This design was run with modified .lib files in place of the original ASAP7 PDK's. Gate delays, capacitances and power were changed (see the excerpt below), so these are not the results of the original ASAP7. The PDK's .lef, .gds and wire RC files are unchanged.

--- config.mk ---
export PLATFORM = asap7
export DESIGN_NAME = fetch_aligner
export DESIGN_NICKNAME = d
export VERILOG_FILES = /design/src/rtl/fetch_aligner.sv
export SDC_FILE = /design/constraint.sdc
export NUM_CORES = 1
export LEC_CHECK = 0
export BUFFER_PORTS_ARGS = -buffer_cell BUFx2_ASAP7_75t_R
export CAP_MARGIN = 20
export CORE_MARGIN = 3
export CORE_UTILIZATION = 51
export CORNER = WC
export DETAILED_ROUTE_END_ITERATION = 7
export PLACE_DENSITY = 0.92
export SYNTH_ARGS = -nofsm -noshare
export SYNTH_HDL_FRONTEND = slang
export SYNTH_SLANG_ARGS = --single-unit
export WC_NLDM_LIB_FILES = /design/modified/asap7sc7p5t_AO_RVT_SS_nldm_211120.lib /design/modified/asap7sc7p5t_INVBUF_RVT_SS_nldm_220122.lib /design/modified/asap7sc7p5t_OA_RVT_SS_nldm_211120.lib /design/modified/asap7sc7p5t_SIMPLE_RVT_SS_nldm_211120.lib /design/modified/asap7sc7p5t_SEQ_RVT_SS_nldm_220123.lib
--- constraint.sdc ---
# times in ps, capacitances in fF
create_clock -name clk -period 580 [get_ports clk]
set_clock_uncertainty 15 [all_clocks]
set_input_delay 145 -clock clk [delete_from_list [all_inputs] [get_ports clk]]
set_output_delay 145 -clock clk [all_outputs]
set_load 5 [all_outputs]
--- src/rtl/fetch_aligner.sv ---
// Realigns a word-aligned fetch stream into 16/32-bit instructions for the decoder.
// Define FETCH_ALIGNER_RVC_EN for halfword alignment; undefined gives a one-word pass-through.
`timescale 1ns/1ps
module fetch_aligner #(
    parameter logic [31:0] RESET_PC = 32'h0000_0000
) (
    input  logic        clk,
    input  logic        rst,
    input  logic [31:0] fetch_data,
    input  logic        fetch_valid,
    output logic        fetch_ready,
    input  logic        flush,
    input  logic [31:0] redirect_pc,
    output logic [31:0] ins,
    output logic [31:0] ins_pc,
    output logic        ins_valid,
    input  logic        ins_ready
);
    logic [31:0] pc_q;
    logic [31:0] pc_d;
    logic [1:0]  count_q;
    logic [1:0]  count_d;
    logic        push;
    logic        pop;

    assign ins_pc = pc_q;
    assign push   = fetch_valid && fetch_ready;
    assign pop    = ins_valid && ins_ready;

`ifdef FETCH_ALIGNER_RVC_EN
    localparam int unsigned HW_W  = 16;
    localparam int unsigned DEPTH = 3;

    logic [HW_W-1:0] hw_q [DEPTH];
    logic [HW_W-1:0] hw_d [DEPTH];
    logic            discard_q;
    logic            compressed;
    logic [1:0]      pop_n;
    logic [1:0]      push_n;
    logic [1:0]      rem;
    logic [HW_W-1:0] first_hw;

    assign compressed  = hw_q[0][1:0] != 2'b11;
    assign fetch_ready = (count_q <= 2'd1) && !rst;
    assign ins_valid   = ((count_q >= 2'd1) && compressed) || (count_q >= 2'd2);

    always_comb begin
        ins = '0;
        if (ins_valid) begin
            ins = compressed ? {16'h0, hw_q[0]} : {hw_q[1], hw_q[0]};
        end
    end

    assign pop_n    = pop ? (compressed ? 2'd1 : 2'd2) : 2'd0;
    assign push_n   = push ? (discard_q ? 2'd1 : 2'd2) : 2'd0;
    assign rem      = count_q - pop_n;
    assign first_hw = discard_q ? fetch_data[31:16] : fetch_data[15:0];

    // Shift out popped halfwords, then append the accepted word behind the survivors.
    always_comb begin
        case (pop_n)
            2'd1:    hw_d = '{hw_q[1], hw_q[2], hw_q[2]};
            2'd2:    hw_d = '{hw_q[2], hw_q[2], hw_q[2]};
            default: hw_d = hw_q;
        endcase
        for (int i = 0; i < int'(DEPTH); i++) begin
            if (push && 2'(i) == rem) begin
                hw_d[i] = first_hw;
            end else if (push && !discard_q && 2'(i) == rem + 2'd1) begin
                hw_d[i] = fetch_data[31:16];
            end
        end
    end

    always_comb begin
        count_d = rem + push_n;
        pc_d    = pop ? pc_q + (compressed ? 32'd2 : 32'd4) : pc_q;
    end

    always_ff @(posedge clk) begin
        if (rst) begin
            count_q   <= 2'd0;
            pc_q      <= RESET_PC;
            discard_q <= 1'b0;
        end else if (flush) begin
            count_q   <= 2'd0;
            pc_q      <= {redirect_pc[31:1], 1'b0};
            discard_q <= redirect_pc[1];
        end else begin
            count_q   <= count_d;
            pc_q      <= pc_d;
            discard_q <= discard_q && !push;
        end
    end

    // Halfword storage needs no reset: count gates every use.
    always_ff @(posedge clk) begin
        hw_q <= hw_d;
    end
`else
    logic [31:0] word_q;
    logic        unused_redirect;

    assign unused_redirect = ^redirect_pc[1:0];
    assign fetch_ready     = (count_q == 2'd0) && !rst;
    assign ins_valid       = count_q != 2'd0;
    assign ins             = ins_valid ? word_q : '0;

    always_comb begin
        count_d = count_q;
        if (push) begin
            count_d = 2'd1;
        end else if (pop) begin
            count_d = 2'd0;
        end
        pc_d = pop ? pc_q + 32'd4 : pc_q;
    end

    always_ff @(posedge clk) begin
        if (rst) begin
            count_q <= 2'd0;
            pc_q    <= RESET_PC;
        end else if (flush) begin
            count_q <= 2'd0;
            pc_q    <= {redirect_pc[31:2], 2'b00};
        end else begin
            count_q <= count_d;
            pc_q    <= pc_d;
        end
    end

    always_ff @(posedge clk) begin
        if (push) begin
            word_q <= fetch_data;
        end
    end
`endif
endmodule
--- asap7_excerpts/config.mk ---
# From asap7/config.mk (excerpt)
# The design's config.mk overrides what is set with ?=.
export DONT_USE_CELLS          = *x1p*_ASAP7* *xp*_ASAP7*
export DONT_USE_CELLS          += SDF* ICG*
export IO_PLACER_H             ?= M4
export IO_PLACER_V             ?= M5
export MIN_ROUTING_LAYER       ?= M2
export MIN_CLK_ROUTING_LAYER   ?= M4
export MAX_ROUTING_LAYER       ?= M7
--- asap7_excerpts/tech.lef ---
# From asap7/lef/asap7_tech_1x_201209.lef (excerpt)
LAYER M1
  TYPE ROUTING ;
  DIRECTION VERTICAL ;
  PITCH 0.036 ;
  WIDTH 0.018 ;
END M1
LAYER M2
  TYPE ROUTING ;
  DIRECTION HORIZONTAL ;
  WIDTH 0.018 ;
  PITCH 0.045 0.036 ;
END M2
LAYER M3
  TYPE ROUTING ;
  DIRECTION VERTICAL ;
  PITCH 0.036 ;
  WIDTH 0.018 ;
END M3
LAYER M4
  TYPE ROUTING ;
  DIRECTION HORIZONTAL ;
  PITCH 0.048 ;
  WIDTH 0.024 ;
END M4
LAYER M5
  TYPE ROUTING ;
  DIRECTION VERTICAL ;
  PITCH 0.048 ;
  WIDTH 0.024 ;
END M5
LAYER M6
  TYPE ROUTING ;
  DIRECTION HORIZONTAL ;
  PITCH 0.064 ;
  WIDTH 0.032 ;
END M6
LAYER M7
  TYPE ROUTING ;
  DIRECTION VERTICAL ;
  PITCH 0.064 ;
  WIDTH 0.032 ;
  TYPE ROUTING ;
  DIRECTION VERTICAL ;
END M7
# From asap7/lef/asap7sc7p5t_28_R_1x_220121a.lef (excerpt)
SITE asap7sc7p5t
  CLASS CORE ;
  SIZE 0.054 BY 0.270 ;
END asap7sc7p5t
--- asap7_excerpts/setRC.tcl ---
# From asap7/setRC.tcl (excerpt)
# Resistance in kohm and capacitance in fF, per um of wire. Final timing uses extracted values instead.
set_layer_rc -layer M2 -resistance 4.62311E-02 -capacitance 1.84542E-01
set_layer_rc -layer M3 -resistance 3.63251E-02 -capacitance 1.53955E-01
set_layer_rc -layer M4 -resistance 2.03083E-02 -capacitance 1.89434E-01
set_layer_rc -layer M5 -resistance 1.93005E-02 -capacitance 1.71593E-01
set_layer_rc -layer M6 -resistance 1.18619E-02 -capacitance 1.76146E-01
set_layer_rc -layer M7 -resistance 1.25311E-02 -capacitance 1.47030E-01
set_wire_rc -signal -resistance 3.23151E-02 -capacitance 1.73323E-01
set_wire_rc -clock -resistance 5.13971E-02 -capacitance 1.44549E-01
--- asap7_excerpts/modified/cells.lib ---
/* Modified .lib (not the original ASAP7 values) */
/* An excerpt, not the whole library; the values are the modified ones that the flow read. It holds,
   for a selection of cell families, the type with the most instances after synthesis (run 1). It
   also covers part of the worst setup path after synthesis (run 1). Delay tables are given for some
   arcs of that path, cut to the rows and columns near its slews and loads. Further tables are
   examples, with their first few index points only. All files have the units and conditions of the
   first. Everything else is left out. */
/* /design/modified/asap7sc7p5t_AO_RVT_SS_nldm_211120.lib (modified) */
library (asap7sc7p5t_AO_RVT_SS_nldm_211120) {
  delay_model : table_lookup;
  capacitive_load_unit (1,ff);
  leakage_power_unit : "1pW";
  time_unit : "1ps";
  voltage_unit : "1V";
  input_threshold_pct_fall : 50;
  input_threshold_pct_rise : 50;
  nom_voltage : 0.63;
  output_threshold_pct_fall : 50;
  output_threshold_pct_rise : 50;
  slew_lower_threshold_pct_fall : 10;
  slew_lower_threshold_pct_rise : 10;
  slew_upper_threshold_pct_fall : 90;
  slew_upper_threshold_pct_rise : 90;
  lu_table_template (delay_template_7x7_x1) {
    variable_1 : input_net_transition;
    variable_2 : total_output_net_capacitance;
  }
  power_lut_template (power_template_7x7_x1) {
    variable_1 : input_transition_time;
    variable_2 : total_output_net_capacitance;
  }
  cell (AO21x1_ASAP7_75t_R) {
    area : 0.08748;
    leakage_power () {
      value : 781.829;
    }
    pin (Y) {
      direction : output;
      function : "(A1 * A2) + (B)";
      max_capacitance : 46.08;
      timing () {
        related_pin : "A1";
        timing_sense : positive_unate;
        timing_type : combinational;
        cell_rise (delay_template_7x7_x1) {
          index_1 ("5, 10, 20");
          index_2 ("0.72, 1.44, 2.88");
          values ( \
            "23.7945, 28.8578, 38.1864", \
            "25.0121, 30.0784, 39.4057", \
            "27.3672, 32.4004, 41.7308" \
          );
        }
      }
      internal_power () {
        related_pin : "B";
        when : "(!A1 * !A2)";
        rise_power (power_template_7x7_x1) {
          index_1 ("5, 10");
          index_2 ("0.72, 1.44");
          values ( \
            "0.0677053, 0.0699263", \
            "0.0657441, 0.0680511" \
          );
        }
      }
    }
    pin (A1) {
      direction : input;
      capacitance : 0.627697;
      rise_capacitance : 0.627697;
      fall_capacitance : 0.618613;
    }
    pin (A2) {
      direction : input;
      capacitance : 0.644467;
      rise_capacitance : 0.644177;
      fall_capacitance : 0.644467;
    }
    pin (B) {
      direction : input;
      capacitance : 0.645552;
      rise_capacitance : 0.640916;
      fall_capacitance : 0.645552;
    }
  }
}
/* /design/modified/asap7sc7p5t_INVBUF_RVT_SS_nldm_220122.lib (modified) */
library (asap7sc7p5t_INVBUF_RVT_SS_nldm_211120) {
  lu_table_template (delay_template_7x7_x1) {
    variable_1 : input_net_transition;
    variable_2 : total_output_net_capacitance;
  }
  cell (BUFx2_ASAP7_75t_R) {
    area : 0.0729;
    leakage_power () {
      value : 999.527;
    }
    pin (Y) {
      direction : output;
      function : "A";
      max_capacitance : 92.16;
      timing () {
        related_pin : "A";
        timing_sense : positive_unate;
        timing_type : combinational;
        cell_rise (delay_template_7x7_x1) {
          index_1 ("20, 40, 80");
          index_2 ("1.44, 2.88, 5.76");
          values ( \
            "21.8248, 25.6744, 32.7331", \
            "26.7925, 30.657, 37.7223", \
            "34.2323, 38.2056, 45.3635" \
          );
        }
        cell_fall (delay_template_7x7_x1) {
          index_1 ("5, 10");
          index_2 ("5.76, 11.52");
          values ( \
            "29.3729, 39.93", \
            "30.5762, 41.144" \
          );
        }
      }
    }
    pin (A) {
      direction : input;
      capacitance : 0.663515;
      rise_capacitance : 0.663515;
      fall_capacitance : 0.663351;
    }
  }
  cell (INVx1_ASAP7_75t_R) {
    area : 0.04374;
    leakage_power () {
      value : 311.15;
    }
    pin (Y) {
      direction : output;
      function : "!A";
      max_capacitance : 46.08;
      timing () {
        related_pin : "A";
        timing_sense : negative_unate;
        timing_type : combinational;
        cell_rise (delay_template_7x7_x1) {
          index_1 ("10, 20, 40");
          index_2 ("1.44, 2.88");
          values ( \
            "14.6183, 22.8651", \
            "17.8256, 26.0909", \
            "23.8753, 32.8462" \
          );
        }
      }
    }
    pin (A) {
      direction : input;
      capacitance : 0.729245;
      rise_capacitance : 0.729245;
      fall_capacitance : 0.728421;
    }
  }
}
/* /design/modified/asap7sc7p5t_OA_RVT_SS_nldm_211120.lib (modified) */
library (asap7sc7p5t_OA_RVT_SS_nldm_211120) {
  lu_table_template (delay_template_7x7_x1) {
    variable_1 : input_net_transition;
    variable_2 : total_output_net_capacitance;
  }
  cell (OA21x2_ASAP7_75t_R) {
    area : 0.10206;
    leakage_power () {
      value : 1197.93;
    }
    pin (Y) {
      direction : output;
      function : "(A1 * B) + (A2 * B)";
      max_capacitance : 92.16;
      timing () {
        related_pin : "A1";
        timing_sense : positive_unate;
        timing_type : combinational;
        cell_rise (delay_template_7x7_x1) {
          index_1 ("5, 10");
          index_2 ("1.44, 2.88");
          values ( \
            "22.9499, 27.3596", \
            "24.1136, 28.5293" \
          );
        }
      }
    }
    pin (A1) {
      direction : input;
      capacitance : 0.492485;
      rise_capacitance : 0.487998;
      fall_capacitance : 0.492485;
    }
    pin (A2) {
      direction : input;
      capacitance : 0.521207;
      rise_capacitance : 0.521207;
      fall_capacitance : 0.520459;
    }
    pin (B) {
      direction : input;
      capacitance : 0.510344;
      rise_capacitance : 0.510344;
      fall_capacitance : 0.504525;
    }
  }
}
/* /design/modified/asap7sc7p5t_SIMPLE_RVT_SS_nldm_211120.lib (modified) */
library (asap7sc7p5t_SIMPLE_RVT_SS_nldm_211120) {
  lu_table_template (delay_template_7x7_x1) {
    variable_1 : input_net_transition;
    variable_2 : total_output_net_capacitance;
  }
  power_lut_template (power_template_7x7_x1) {
    variable_1 : input_transition_time;
    variable_2 : total_output_net_capacitance;
  }
  cell (AND2x2_ASAP7_75t_R) {
    area : 0.08748;
    pin (Y) {
      direction : output;
      function : "(A * B)";
      max_capacitance : 92.16;
      timing () {
        related_pin : "B";
        timing_sense : positive_unate;
        timing_type : combinational;
        cell_rise (delay_template_7x7_x1) {
          index_1 ("20, 40, 80");
          index_2 ("1.44, 2.88, 5.76, 11.52");
          values ( \
            "27.2758, 31.979, 40.2915, 55.9537", \
            "32.4982, 37.1823, 45.4765, 61.1308", \
            "40.1459, 44.9682, 53.4216, 69.1446" \
          );
        }
      }
    }
    pin (A) {
      direction : input;
      capacitance : 0.425121;
      rise_capacitance : 0.425121;
      fall_capacitance : 0.415296;
    }
    pin (B) {
      direction : input;
      capacitance : 0.465869;
      rise_capacitance : 0.465394;
      fall_capacitance : 0.465869;
    }
  }
  cell (AND3x1_ASAP7_75t_R) {
    area : 0.08748;
    leakage_power () {
      value : 588.042;
    }
    pin (Y) {
      direction : output;
      function : "(A * B * C)";
      max_capacitance : 46.08;
    }
    pin (A) {
      direction : input;
      capacitance : 0.521235;
      rise_capacitance : 0.519694;
      fall_capacitance : 0.521235;
    }
    pin (B) {
      direction : input;
      capacitance : 0.485576;
      rise_capacitance : 0.485576;
      fall_capacitance : 0.476885;
    }
    pin (C) {
      direction : input;
      capacitance : 0.484826;
      rise_capacitance : 0.484826;
      fall_capacitance : 0.474455;
    }
  }
  cell (NAND2x1_ASAP7_75t_R) {
    area : 0.08748;
    leakage_power () {
      value : 509.95;
    }
    pin (Y) {
      direction : output;
      function : "(!A) + (!B)";
      max_capacitance : 46.08;
      timing () {
        related_pin : "A";
        timing_sense : negative_unate;
        timing_type : combinational;
        cell_rise (delay_template_7x7_x1) {
          index_1 ("5, 10, 20");
          index_2 ("0.72, 1.44, 2.88");
          values ( \
            "14.1904, 18.69, 27.4996", \
            "15.7491, 20.2874, 29.1335", \
            "19.1029, 23.6136, 32.46" \
          );
        }
      }
    }
    pin (A) {
      direction : input;
      capacitance : 1.03589;
      rise_capacitance : 1.03589;
      fall_capacitance : 0.99951;
    }
    pin (B) {
      direction : input;
      capacitance : 1.03538;
      rise_capacitance : 1.03527;
      fall_capacitance : 1.03538;
    }
  }
  cell (NOR2x1_ASAP7_75t_R) {
    area : 0.08748;
    leakage_power () {
      value : 500.436;
    }
    pin (Y) {
      direction : output;
      function : "(!A * !B)";
      max_capacitance : 46.08;
      timing () {
        related_pin : "A";
        timing_sense : negative_unate;
        timing_type : combinational;
        cell_rise (delay_template_7x7_x1) {
          index_1 ("5, 10, 20");
          index_2 ("0.72, 1.44");
          values ( \
            "11.853, 15.8056", \
            "13.2403, 17.2222", \
            "15.6419, 19.6535" \
          );
        }
      }
      internal_power () {
        related_pin : "B";
        rise_power (power_template_7x7_x1) {
          index_1 ("5, 10, 20");
          index_2 ("0.72, 1.44");
          values ( \
            "0.109228, 0.110818", \
            "0.1063, 0.108207", \
            "0.103937, 0.105489" \
          );
        }
      }
    }
    pin (A) {
      direction : input;
      capacitance : 0.789772;
      rise_capacitance : 0.766997;
      fall_capacitance : 0.789772;
    }
    pin (B) {
      direction : input;
      capacitance : 0.802749;
      rise_capacitance : 0.802749;
      fall_capacitance : 0.801302;
    }
  }
  cell (OR3x1_ASAP7_75t_R) {
    area : 0.08748;
    leakage_power () {
      value : 697.009;
    }
    pin (Y) {
      direction : output;
      function : "(A) + (B) + (C)";
      max_capacitance : 46.08;
      timing () {
        related_pin : "A";
        timing_sense : positive_unate;
        timing_type : combinational;
        cell_rise (delay_template_7x7_x1) {
          index_1 ("5, 10, 20");
          index_2 ("0.72, 1.44");
          values ( \
            "17.5182, 21.9562", \
            "19.1064, 23.5662", \
            "22.2735, 26.7097" \
          );
        }
      }
    }
    pin (A) {
      direction : input;
      capacitance : 0.631556;
      rise_capacitance : 0.631556;
      fall_capacitance : 0.630705;
    }
    pin (B) {
      direction : input;
      capacitance : 0.587538;
      rise_capacitance : 0.579955;
      fall_capacitance : 0.587538;
    }
    pin (C) {
      direction : input;
      capacitance : 0.588138;
      rise_capacitance : 0.577863;
      fall_capacitance : 0.588138;
    }
  }
  cell (TIELOx1_ASAP7_75t_R) {
    area : 0.04374;
    leakage_power () {
      value : 0.875909;
    }
    pin (L) {
      direction : output;
      function : "0";
    }
  }
  cell (XNOR2x2_ASAP7_75t_R) {
    area : 0.16038;
    leakage_power () {
      value : 2099.17;
    }
    pin (Y) {
      direction : output;
      function : "(A * B) + (!A * !B)";
      max_capacitance : 92.16;
      timing () {
        related_pin : "A";
        timing_sense : positive_unate;
        timing_type : combinational;
        when : "B";
        cell_rise (delay_template_7x7_x1) {
          index_1 ("5, 10, 20");
          index_2 ("1.44, 2.88");
          values ( \
            "38.6711, 45.8078", \
            "40.276, 47.4152", \
            "43.439, 50.5652" \
          );
        }
      }
    }
    pin (A) {
      direction : input;
      capacitance : 0.920235;
      rise_capacitance : 0.919405;
      fall_capacitance : 0.920235;
    }
    pin (B) {
      direction : input;
      capacitance : 0.875967;
      rise_capacitance : 0.875967;
      fall_capacitance : 0.789121;
    }
  }
}
/* /design/modified/asap7sc7p5t_SEQ_RVT_SS_nldm_220123.lib (modified) */
library (asap7sc7p5t_SEQ_RVT_SS_nldm_220123) {
  lu_table_template (delay_template_7x7) {
    variable_1 : input_net_transition;
    variable_2 : total_output_net_capacitance;
  }
  power_lut_template (passive_power_template_7x1) {
    variable_1 : input_transition_time;
  }
  cell (DFFHQNx1_ASAP7_75t_R) {
    area : 0.2916;
    leakage_power () {
      value : 1668.57;
    }
    pin (QN) {
      direction : output;
      function : "IQN";
      max_capacitance : 46.08;
      timing () {
        related_pin : "CLK";
        timing_sense : non_unate;
        timing_type : rising_edge;
        cell_rise (delay_template_7x7) {
          index_1 ("5, 10");
          index_2 ("0.72, 1.44, 2.88");
          values ( \
            "70.2714, 78.0654, 90.8277", \
            "72.1145, 79.9032, 92.6716" \
          );
        }
      }
    }
    pin (CLK) {
      direction : input;
      capacitance : 0.464504;
      rise_capacitance : 0.46443;
      fall_capacitance : 0.464504;
      internal_power () {
        when : "(!D * !QN)";
        fall_power (passive_power_template_7x1) {
          index_1 ("5, 10");
          values ( \
            "0.225651, 0.2246" \
          );
        }
      }
    }
    pin (D) {
      direction : input;
      capacitance : 0.545715;
      rise_capacitance : 0.545715;
      fall_capacitance : 0.539403;
    }
    ff (IQN,IQNN) {
      clocked_on : "CLK";
      next_state : "!D";
    }
  }
}
The following results are with the modified .lib, not the original.
== Word level (Yosys, flattened, before mapping) ==
Index checks and enable logic that the tools add are counted.

* Shifts and indexed selects: 0
* $lt $le $gt $ge: 0
* Bitwise operators: 0
* Add/subtract/negate cells: 1
* $mul: 0
* Equality and inequality tests: 0
* Div/mod/pow operators: 0
* Reduce and logical (&&, ||, !) cells: 8
* Mux-type cells: 5

{| class="wikitable"
|+ Operator list
! kind !! count
|-
| 32-bit two-way mux || 3
|-
| 32-bit by 3-bit adder with 32-bit output, second input constant || 1
|-
| 2-bit nonzero test || 2
|-
| 1-bit logical AND || 3
|-
| 2-bit zero test || 1
|-
| 1-bit two-way mux || 2
|-
| 2-bit OR reduction || 1
|-
| 1-bit zero test || 1
|}

* Memories: 0
* Register bits after elaboration: 65
* Input port bits: 69
* Memory bits (writable): 0
* Bits in latches: 0
* Bits in read-only memories: 0

== Depth between registers and ports, before layout ==
Gate-level depths: netlist (run 1).

* Word-level depth: 4
* Depth in mapped cells: 7

== Worst setup path after synthesis (run 1) ==
OpenSTA, ideal clock, no wires.

* Kind: input to output
* From: input port rst
* To: output port fetch_ready
* Path slack: 113.7 ps
* Data arrival time: 306.3 ps
* Cell stages on the path: 5
* Data required time: 420.0 ps
* Cell sequence: BUFx2 -> INVx1 -> BUFx2 -> BUFx2 -> AND2x2

* Cells in the longest elaborated chain, start to end: 2

{| class="wikitable"
|+ Ends and longest elaborated chain
! element !! line !! RTL
|-
| from (decl) || 8 || <nowiki>input logic rst,</nowiki>
|-
| 1-bit zero test || 105 || <nowiki>assign fetch_ready = (count_q == 2'd0) && !rst;</nowiki>
|-
| 1-bit logical AND || 105 ||
|-
| to (decl) || 11 || <nowiki>output logic fetch_ready,</nowiki>
|}

Every way passes these cells.

== Worst setup path after layout (run 1) ==
* From: register count_q[0]
* To: output port ins[23]

* Cells in the longest elaborated chain, start to end: 1

{| class="wikitable"
|+ Ends and longest elaborated chain
! element !! line !! RTL
|-
| from (decl) || 21 || <nowiki>logic [1:0] count_q;</nowiki>
|-
| from (signal assigned) || 127 || <nowiki>count_q <= count_d;</nowiki>
|-
| 32-bit two-way mux || 107 || <nowiki>assign ins = ins_valid ? word_q : '0;</nowiki>
|-
| to (decl) || 14 || <nowiki>output logic [31:0] ins,</nowiki>
|}

Every way passes these cells.

== Use of the excerpt's cells after synthesis (run 1) ==
{| class="wikitable"
|+ Cells by type
! cell !! count !! area of all instances (µm²)
|-
| NOR2x1 || 71 || 6.211
|-
| DFFHQNx1 || 63 || 18.371
|-
| AO21x1 || 50 || 4.374
|-
| INVx1 || 35 || 1.531
|-
| BUFx2 || 29 || 2.114
|-
| AND3x1 || 22 || 1.925
|-
| OR3x1 || 19 || 1.662
|-
| NAND2x1 || 14 || 1.225
|-
| AND2x2 || 13 || 1.137
|-
| OA21x2 || 9 || 0.919
|-
| XNOR2x2 || 6 || 0.962
|-
| TIELOx1 || 1 || 0.044
|-
| types not in the excerpt (16) || 66 || 7.844
|-
| all cells || 398 || 48.318
|}

== Cell delays on the worst setup path before layout (run 1) ==
OpenSTA, ideal clock, no wires.

* Kind: input to output
* Input arrival: 145.0 ps

{| class="wikitable"
|+ Arc by arc
! cell !! arc !! transitions !! slew at the input (ps) !! fanout !! output load (fF) !! cell delay (ps) !! output arrival (ps)
|-
| BUFx2 || A to Y || fall to fall || 0.0 || 8 || 6.37 || 29.3 || 174.3
|-
| INVx1 || A to Y || fall to rise || 28.0 || 4 || 2.12 || 24.3 || 198.6
|-
| BUFx2 || A to Y || rise to rise || 32.8 || 10 || 4.95 || 33.9 || 232.5
|-
| BUFx2 || A to Y || rise to rise || 29.9 || 10 || 4.93 || 33.1 || 265.6
|-
| AND2x2 || B to Y || rise to rise || 29.7 || 1 || 5.00 || 40.6 || 306.3
|}

* Data arrival time: 306.3 ps
* Data required time: 420.0 ps
* Path slack: 113.7 ps

The following results are with the modified .lib, not the original.
==> reports/qor.yml, run 1 <==
status:
  status: "completed"
clocking:
  cts_setup_buffers: 0
  clkSlewWorstSetupHoldPaths_ps: 43
  cts_tree: "done"
  clock-sinks: 63
  cts_hold_buf: 0
  h-tree-depth: 3
  cts_root_buf: "BUFx2"
  cts_resized: 0
  cts_buffers: 9
  clk_latency_ps: 72
  cts_buffer_depth: 2
die:
  die_h_um: 15.7
  die_w_um: 15.7
  initial_core_util_pct: 52.9
  coreArea_um2: 91.3
  die-area_um2: 248
  ioPinCount: 135
  rows: 35
layout:
  diodes: 0
  fillCellCount: 508
  areaGrowthSynthToFinish_pct: 22.7
  fin_nets: 585
  final_common_cell: "BUFx2"
  final_area_um2: 59.3
  mostFrequentLayoutCells: "143 x BUFx2, 71 x NOR2x1, 62 x DFFHQNx1"
  drive_gt1_share_pct: 37.0
  fin_util_pct: 64.9
worst_setup_path:
  reg2reg_from: "ins_pc[10]"
  cp.required_ps: 420
  start_kind: "flop"
  crit_fanout: 39
  cp_num_cells: 3
  worst-path-buf-inv: 2
  worstSetupEndpointType: "output port"
  critical-path-max-stage-delay_ps: 93
  path_common_cell: "BUFx2"
  r2r_setup_slack_ps: 106
  crit_chain: "BUFx2 > NOR2x1 > BUFx2"
  regToRegEndpoint: "ins_pc[20]"
  critPathArrivalTime_ps: 362
  crit_type: "flop to output port"
  path_delay_family: "buffers and inverters"
  cp_slowest_cell: "DFFHQNx2"
  r2r_cells: 5
synth:
  synth_cell_types: 28
  synthTopCellsByArea: "DFFHQNx1 38%, NOR2x1 13%, AO21x1 9.1%, BUFx2 4.4%, AND3x1 4.0%"
  ys_seq_area_share_pct: 38.0
  netlist_area_um2: 48.3
  synth_top_area_cell: "DFFHQNx1"
  synth_seq_cells: 63
  synth_cells: 398
  yosysWarnings: 1
  syn_area_per_cell_um2: 0.121
  yosys.area.top_type_share_pct: 38.0
drt:
  num_vias: 3985
  drc: 0
  wl_m4_um: 206
  dr_wl_m3_um: 574
  routed_wl_mm: 1.36
  m2_length_um: 387
  antenna_left: 0
  dr.pass1.iters: 4
  wl_per_cell_um: 2.29
  highest_layer: "M5"
  dr.first_iter.drc_count: 118
  vias_per_cell: 6.74
pwr:
  swShare_pct: 48.8
  pwr-share-comb_pct: 28.6
  power_density_nw_per_um2: 2770
  pwr-share-seq_pct: 41.3
  clkPwrFrac_pct: 30.1
  ir_drop_mv: 0.910
  switchingPower_mw: 0.0802
  p_leak_nw: 352
  power.internal_mw: 0.0837
hold_path:
  worstHoldStart: "fetch_data[10]"
  hold_depth: 2
  min_path_type: "primary input to flop"
  whs_endpoint: "word_q[10]"
sta:
  clock.fmax_ghz: 1.92
  drv_slew: 0
  worst_slew_pin_slew_ps: 212
  timing.final.ws_setup_ps: 58.0
  hold_viol: 0
  grt_setup_unrepaired: "false"
  min_period_ps: 522
  report.final.setup_viol: 0
  final.setup.tns_ps: 0
  holdWs_ps: 74.7
  slew-limit-headroom_pct: 33.6
  min_period_over_period_pct: 90.0
place:
  gp_congestion: 0.553
  port_buffers: 130
  dpl_cell_area_um2: 58.2
  dp_hpwl_mm: 1.10
  place_ws_ps: 118
global_routing:
  grt_usage_pct: 6.45
  grt_pass1_wl_mm: 2.01
  grt_max_degree: 65
  grt_pass1_vias: 3832
  overflow: 0
run:
  maxCapViolations: 0
final cells by class:
class                           count  area, µm²  share of cell area (%)
Multi-Input combinational cell    269       26.2                    44.1
Clock buffer                        9      0.656                    1.11
Sequential cell                    63       18.4                    31.0
Tie cell                            2     0.0875                   0.148
Timing Repair Buffer              136       9.97                    16.8
Clock inverter                      7      0.452                   0.762
Tap cell                           70       2.04                    3.44
Inverter                           35       1.53                    2.58
power groups by stage:
stage               clock (mW)  combinational, mW  sequential (mW)
floorplan                    0             0.0365           0.0685
CTS                     0.0501             0.0475           0.0679
finish                  0.0494             0.0470           0.0679
global route            0.0533             0.0499           0.0686
detailed placement           0             0.0473           0.0697
global placement             0             0.0466           0.0693
synth_stat cells:
cell      instances
AND2x2           13
AND3x1           22
AND4x1            1
AND5x1            1
AO21x1           50
AO221x1           1
AO22x1            3
AO31x2            2
AO32x1           13
AOI21x1           1
AOI221x1          1
BUFx2            29
BUFx3             1
DFFHQNx1         63
INVx1            35
NAND2x1          14
NOR2x1           71
NOR3x1            1
OA211x2           3
OA21x2            9
OAI21x1           4
OR2x2             7
OR3x1            19
OR4x1            15
OR5x1             9
TIELOx1           1
XNOR2x1           3
XNOR2x2           6
sequential cells by signal, summed over array words and instances, names as in the netlist:
register  cells
word_q       32
ins_pc       30
count_q       1
cells by family (layout without fill, tap and decap cells):
family                 after synthesis  after routing  synth area share [%]
buffers and inverters               65            187                  7.72
other                                1              2                0.0905
XOR/XNOR                             9              9                  3.08
AND/OR/NAND/NOR                    173            173                  32.6
AO/OA/AOI/OAI                       87             87                  18.5
flip-flops                          63             63                  38.0
per-layer routing:
layer / vias to the layer above / GRT usage (%)
M7: - / 0
M6: 0 / 0
M5: 0 / 5.20
M4: 109 / 4.21
M3: 303 / 11.8
M2: 1984 / 10.8
M1: 1589 / -
per-stage QoR:
stage               total power, mW  std cells
floorplan                     0.105        399
global placement              0.116        575
detailed placement            0.117        575
CTS                           0.165        591
global route                  0.172        591
finish                        0.164        591
worst max path at each step:
stage / from / to / slack (ps)
2_1_floorplan: rst / fetch_ready / 114
3_3_place_gp: rst / fetch_ready / 120
3_5_place_dp: rst / fetch_ready / 118
4_1_cts: count_q[0] / ins[26] / 63
5_1_grt: count_q[0] / ins[25] / 45
6_report: count_q[0] / ins[23] / 58
No activity file was read; power rests on OpenSTA's default activity.
==> run 2, diff against run 1 <==
Settings changed: ABC_CLOCK_PERIOD_IN_PS set to 580, BUFFER_PORTS_ARGS -buffer_cell BUFx2_ASAP7_75t_R to -buffer_cell BUFx4_ASAP7_75t_R.
The following results are with the modified .lib, not the original.
==> run 2 against run 1 <==
Compared with the run above: critical path depth is the same; combinational power grew 7.2%; core utilization grew 4.2 points; critical path type unchanged; largest cell class unchanged; largest power group unchanged.
==> reports/qor.yml, run 2 (same netlist as run 1, synthesis figures left out) <==
sta:
  drv_slew: 0  # unchanged
  final.setup.tns_ps: 0  # unchanged
  worst_slew_pin_slew_ps: 208  # -4.56 ps
  report.final.setup_viol: 0  # unchanged
  min_period_ps: 524  # +1.84 ps
  clock.fmax_ghz: 1.91  # -0.35%
  slew-limit-headroom_pct: 35.1  # +1.4 points
  hold_viol: 0  # unchanged
  grt_setup_unrepaired: "false"
  min_period_over_period_pct: 90.3  # +0.32 points
worst_setup_path:
  worstSetupEndpointType: "output port"
  critical-path-max-stage-delay_ps: 98  # +5 ps
  crit_chain: "BUFx2 > NOR2x1 > BUFx4"
  r2r_cells: 5  # unchanged
  crit_fanout: 39  # unchanged
  critPathArrivalTime_ps: 364  # +2 ps
  start_kind: "flop"
  crit_type: "flop to output port"
  cp_slowest_cell: "BUFx2"
  cp.required_ps: 420  # about the same
layout:
  areaGrowthSynthToFinish_pct: 30.7
  largest_register: "word_q"
  fin_nets: 584  # -0.17%
  diodes: 0  # unchanged
  largest_reg_flops: 32  # unchanged
  final_common_cell: "BUFx4"
  mostFrequentLayoutCells: "130 x BUFx4, 71 x NOR2x1, 62 x DFFHQNx1"
  drive_gt1_share_pct: 36.9  # -0.12 points
run:
  maxCapViolations: 0  # unchanged
hold_path:
  hold_depth: 2  # unchanged
  min_path_type: "primary input to flop"
die:
  die_h_um: 15.7  # unchanged
  ioPinCount: 135  # unchanged
  die-area_um2: 248  # unchanged
  die_w_um: 15.7  # unchanged
  coreArea_um2: 91.3  # unchanged
  rows: 35  # unchanged
  initial_core_util_pct: 52.9  # unchanged
drt:
  wl_per_cell_um: 2.34  # +1.8%
  dr.first_iter.drc_count: 81  # -31%
  m2_length_um: 398  # +2.8%
  dr.pass1.iters: 4  # unchanged
  routed_wl_mm: 1.38  # +1.6%
  antenna_left: 0  # unchanged
  wl_m4_um: 201  # -2.4%
  num_vias: 4033  # +1.2%
  vias_per_cell: 6.84  # +1.4%
  drc: 0  # unchanged
  dr_wl_m3_um: 590  # +2.8%
clocking:
  clkSlewWorstSetupHoldPaths_ps: 39  # -4 ps
  cts_root_buf: "BUFx2"
  h-tree-depth: 3  # unchanged
  clock-sinks: 63  # unchanged
  cts_setup_buffers: 0  # unchanged
  cts_resized: 0  # unchanged
  clk_latency_ps: 72  # about the same
  cts_buffer_depth: 2  # unchanged
  cts_buffers: 9  # unchanged
  cts_hold_buf: 0  # unchanged
  cts_tree: "done"
pwr:
  ir_drop_mv: 1.13  # +24%
  power_mw: 0.169  # +3.0%
  power_density_nw_per_um2: 2680  # -3.3%
  p_leak_nw: 430  # +22%
place:
  port_buffers: 130  # unchanged
  dp_hpwl_mm: 1.11  # +0.56%
  gp_congestion: 0.567  # +2.6%
global_routing:
  grt_usage_pct: 6.53  # +0.081 points
  grt_max_degree: 65  # unchanged
  overflow: 0  # unchanged
  grt_pass1_wl_mm: 2.03  # +0.79%
  grt_pass1_vias: 3884  # +1.4%
status:
  status: "completed"
run 2: final timing paths:
path | from | to | slack, ps
min reg2reg | word_q[23] | word_q[23] | 88
min | rst | ins_pc[2] | 74
max reg2reg | ins_pc[7] | ins_pc[31] | 104
max | count_q[0] | ins[23] | 56
run 2: layout make-up:
| class | count | area, µm² |
|---|---|---|
| clock buffers | 10 | 0.831 |
| clock inverters | 6 | 0.394 |
| fillers | 491 | 28.2 |
| inverters | 35 | 1.53 |
| multi-input cells | 269 | 26.2 |
| flip-flops and latches | 63 | 18.4 |
| well taps | 70 | 2.04 |
| tie cells | 2 | 0.0875 |
| repair buffers | 135 | 13.7 |
run 2: routing by layer:
| metal | part of all wire, % | up-vias | track usage [%] |
|---|---|---|---|
| M1 | - | 1587 | - |
| M2 | 29 | 2028 | 10.8 |
| M3 | 43 | 297 | 12.0 |
| M4 | 15 | 117 | 4.23 |
| M5 | 14 | 4 | 5.39 |
| M6 | 0 | 0 | 0 |
| M7 | 0 | - | 0 |
run 2: worst max-delay path, delay by kind of cell, from the launching register on:
family                 cells  cell delay (ps)
buffers and inverters      2              141
DFF                        1               92
and+or+nand+nor            1               44
run 2: through the flow:
| stage | hold WS (ps) | std cells | setup slack (ps) | cell area [µm²] | util (%) |
|---|---|---|---|---|---|
| 3_3_place_gp | 87.6 | 574 | 120 | 61.9 | 67.8 |
| 4_1_cts | 72.2 | 590 | 57.9 | 63.2 | 69.1 |
| 3_5_place_dp | 88.1 | 574 | 116 | 61.9 | 67.8 |
| 5_1_grt | 69.4 | 590 | 37.5 | 63.2 | 69.1 |
| 6_report | 73.8 | 590 | 56.1 | 63.2 | 69.1 |
| 2_1_floorplan | 84.6 | 399 | 114 | 48.4 | - |
run 2: power by group:
group / switching [mW] / internal, mW
Combinational: 0.0298 / 0.0203
Sequential: 0.00987 / 0.0579
Clock: 0.0402 / 0.0108
==> run 3, diff against run 2 <==
Settings changed: ABC_AREA set to 1, CORE_UTILIZATION 51 to 52, PLACE_DENSITY 0.92 to 0.91.
The following results are with the modified .lib, not the original.
==> run 3 against run 2 <==
Compared with the run above: first-iteration DRC count increased by 11%; global-route usage increased by 0.24 points; flip-flop and latch count did not move; critical path type unchanged; clock power decreased by 2%.
==> reports/qor.yml, run 3 <==
place:
  dp_hpwl_mm: 1.23  # +11%
  gp_congestion: 0.575  # +1.5%
  port_buffers: 130  # unchanged
global_routing:
  grt_pass1_wl_mm: 2.27  # +12%
  grt_usage_pct: 6.77  # +0.24 points
  grt.m4_usage_pct: 7.50  # +3.3 points
  overflow: 0  # unchanged
  grt_pass1_vias: 4310  # +11%
  m3_usage_pct: 11.7  # -0.28 points
  use_m2_pct: 11.4  # +0.63 points
  grt-busiest-layer: "M3"
  grt_max_degree: 66  # +1.5%
sta:
  hold_viol: 0  # unchanged
  worst_slew_pin_slew_ps: 150  # -58.3 ps
  grt_setup_unrepaired: "false"
  holdWs_ps: 72.0  # -1.79 ps
  report.final.setup_viol: 0  # unchanged
  min_period_ps: 460  # -63.7 ps
  clock.fmax_ghz: 2.17  # +14%
  final.setup.tns_ps: 0  # unchanged
  slew-limit-headroom_pct: 53.3  # +18 points
  min_period_over_period_pct: 79.3  # -11 points
  drv_slew: 0  # unchanged
die:
  ioPinCount: 135  # unchanged
  die_h_um: 16.4  # +4.0%
  die_w_um: 16.4  # +4.0%
  coreArea_um2: 103  # +13%
  die-area_um2: 268  # +8.3%
  initial_core_util_pct: 54.3  # +1.4 points
  rows: 37  # +5.7%
pwr:
  ir_drop_mv: 1.06  # -5.9%
  power_mw: 0.173  # +2.2%
  power_density_nw_per_um2: 2440  # -9.1%
  p_leak_nw: 464  # +8.0%
status:
  status: "completed"
hold_path:
  worstHoldStart: "rst"
  hold_depth: 2  # unchanged
  min_path_type: "primary input to flop"
drt:
  wl_per_cell_um: 2.19  # -6.1%
  wl_m4_um: 330  # +64%
  m2_length_um: 438  # +10%
  dr_wl_m3_um: 616  # +4.4%
  vias_per_cell: 6.41  # -6.2%
  num_vias: 4390  # +8.9%
  drc: 0  # unchanged
  dr.pass1.iters: 4  # unchanged
  dr.first_iter.drc_count: 90  # +11%
  antenna_left: 0  # unchanged
  routed_wl_mm: 1.50  # +9.0%
clocking:
  cts_setup_buffers: 0  # unchanged
  h-tree-depth: 3  # unchanged
  cts_buffer_depth: 2  # unchanged
  clkSlewWorstSetupHoldPaths_ps: 42  # +3 ps
  cts_resized: 0  # unchanged
  cts_tree: "done"
  clk_latency_ps: 74  # about the same
  cts_hold_buf: 0  # unchanged
  clock-sinks: 63  # unchanged
  cts_root_buf: "BUFx2"
  cts_buffers: 9  # unchanged
synth:
  ys_seq_area_share_pct: 32.8  # -5.2 points
  yosys.area.top_type_share_pct: 32.8  # -5.2 points
  netlist_area_um2: 55.9  # +16%
  synthTopCellsByArea: "DFFHQNx1 33%, NOR2x1 12%, NAND2x1 10%, OA21x2 8.8%, OAI21x1 6.9%"
  synth_seq_cells: 63  # unchanged
  synth_cells: 483  # +21%
  yosys_most_used_dff: "DFFHQNx1"
  synth_cell_types: 34  # +21%
  postSynth.asyncResetShare_pct: 0  # unchanged
  syn_area_per_cell_um2: 0.116  # -4.6%
  yosysWarnings: 1  # unchanged
  synth.most_common_cell: "NOR2x1"
  synth_top_cells_by_count: "77 x NOR2x1, 67 x INVx1, 64 x NAND2x1"
  synth_top_area_cell: "DFFHQNx1"
worst_setup_path:
  start_kind: "flop"
  crit_end: "fetch_ready"
  regToRegEndpoint: "ins_pc[23]"
  r2r_setup_slack_ps: 147  # +43 ps
  worstSetupEndpointType: "output port"
  r2r_cells: 7  # +2
  crit_fanout: 35  # -10%
  critPathArrivalTime_ps: 300  # -64 ps
  crit_type: "flop to output port"
  reg2reg_from: "count_q[0]"
  cp.required_ps: 420  # about the same
  crit_start: "count_q[0]"
layout:
  largest_reg_flops: 32  # unchanged
  diodes: 0  # unchanged
  largest_register: "word_q"
  drive_gt1_share_pct: 39.1  # +2.2 points
  fillCellCount: 552  # +12%
  fin_nets: 675  # +16%
  areaGrowthSynthToFinish_pct: 27.0
  mostFrequentLayoutCells: "130 x BUFx4, 77 x NOR2x1, 67 x INVx1"
  final_common_cell: "BUFx4"
run:
  maxCapViolations: 0  # unchanged
-- run 3: cell count changes after synthesis, moves of 17 or more --
| cell | change |
|---|---|
| AO21x1 | -39 |
| AO22x1 | +17 |
| INVx1 | +32 |
| NAND2x1 | +50 |
| OA21x2 | +39 |
| OAI21x1 | +29 |
-- run 3: how the worst min path moves through the flow --
stage | to | slack (ps)
CTS | ins_pc[16] | 71
floorplan | word_q[0] | 76
finish | ins_pc[16] | 72
detailed placement | word_q[3] | 79
global placement | word_q[21] | 78
global route | ins_pc[16] | 67
-- run 3: area by class of cell --
type | instances | area (µm²) | share of cell area, %
Clock buffer | 10 | 0.729 | 1.03
Clock inverter | 6 | 0.408 | 0.575
Inverter | 73 | 3.37 | 4.74
Multi-Input combinational cell | 321 | 32.0 | 45.1
Sequential cell | 63 | 18.4 | 25.9
Tap cell | 74 | 2.16 | 3.04
Tie cell | 2 | 0.0875 | 0.123
Timing Repair Buffer | 136 | 13.8 | 19.5
-- run 3: logic make-up after synthesis --
kind of cell / share of synthesized area, %
other: 0.0782
AOI/OAI and AO/OA: 25.2
buffers and inverters: 9.78
and+or+nand+nor: 32.1
DFF: 32.8
-- run 3: power breakdown --
group	total (mW)	switching [mW]	internal, mW
combinational	0.0547	0.0330	0.0214
sequential	0.0684	0.0106	0.0577
clock	0.0498	0.0405	0.00930
-- run 3: through the flow --
step	setup WS (ps)	instances	util, %	cell area [µm²]
4_1_cts	118	685	68.9	71.0
6_report	120	685	68.9	71.0
3_3_place_gp	105	669	67.8	69.9
5_1_grt	107	685	68.9	71.0
3_5_place_dp	98.2	669	67.8	69.9
2_1_floorplan	177	484	-	56.0
-- run 3: critical path: stages (launching register included) --
cell	delay [ps]
DFFHQNx2	103
BUFx6f	39
INVx5	19
NOR2x1	19
BUFx4	38
-- run 3: layer usage --
metal | part of all wire, % | vias to the layer above
M6 | 0 | 0
M7 | 0 | -
M5 | 7.7 | 0
M3 | 41 | 294
M2 | 29 | 2233
M4 | 22 | 78
M1 | - | 1785
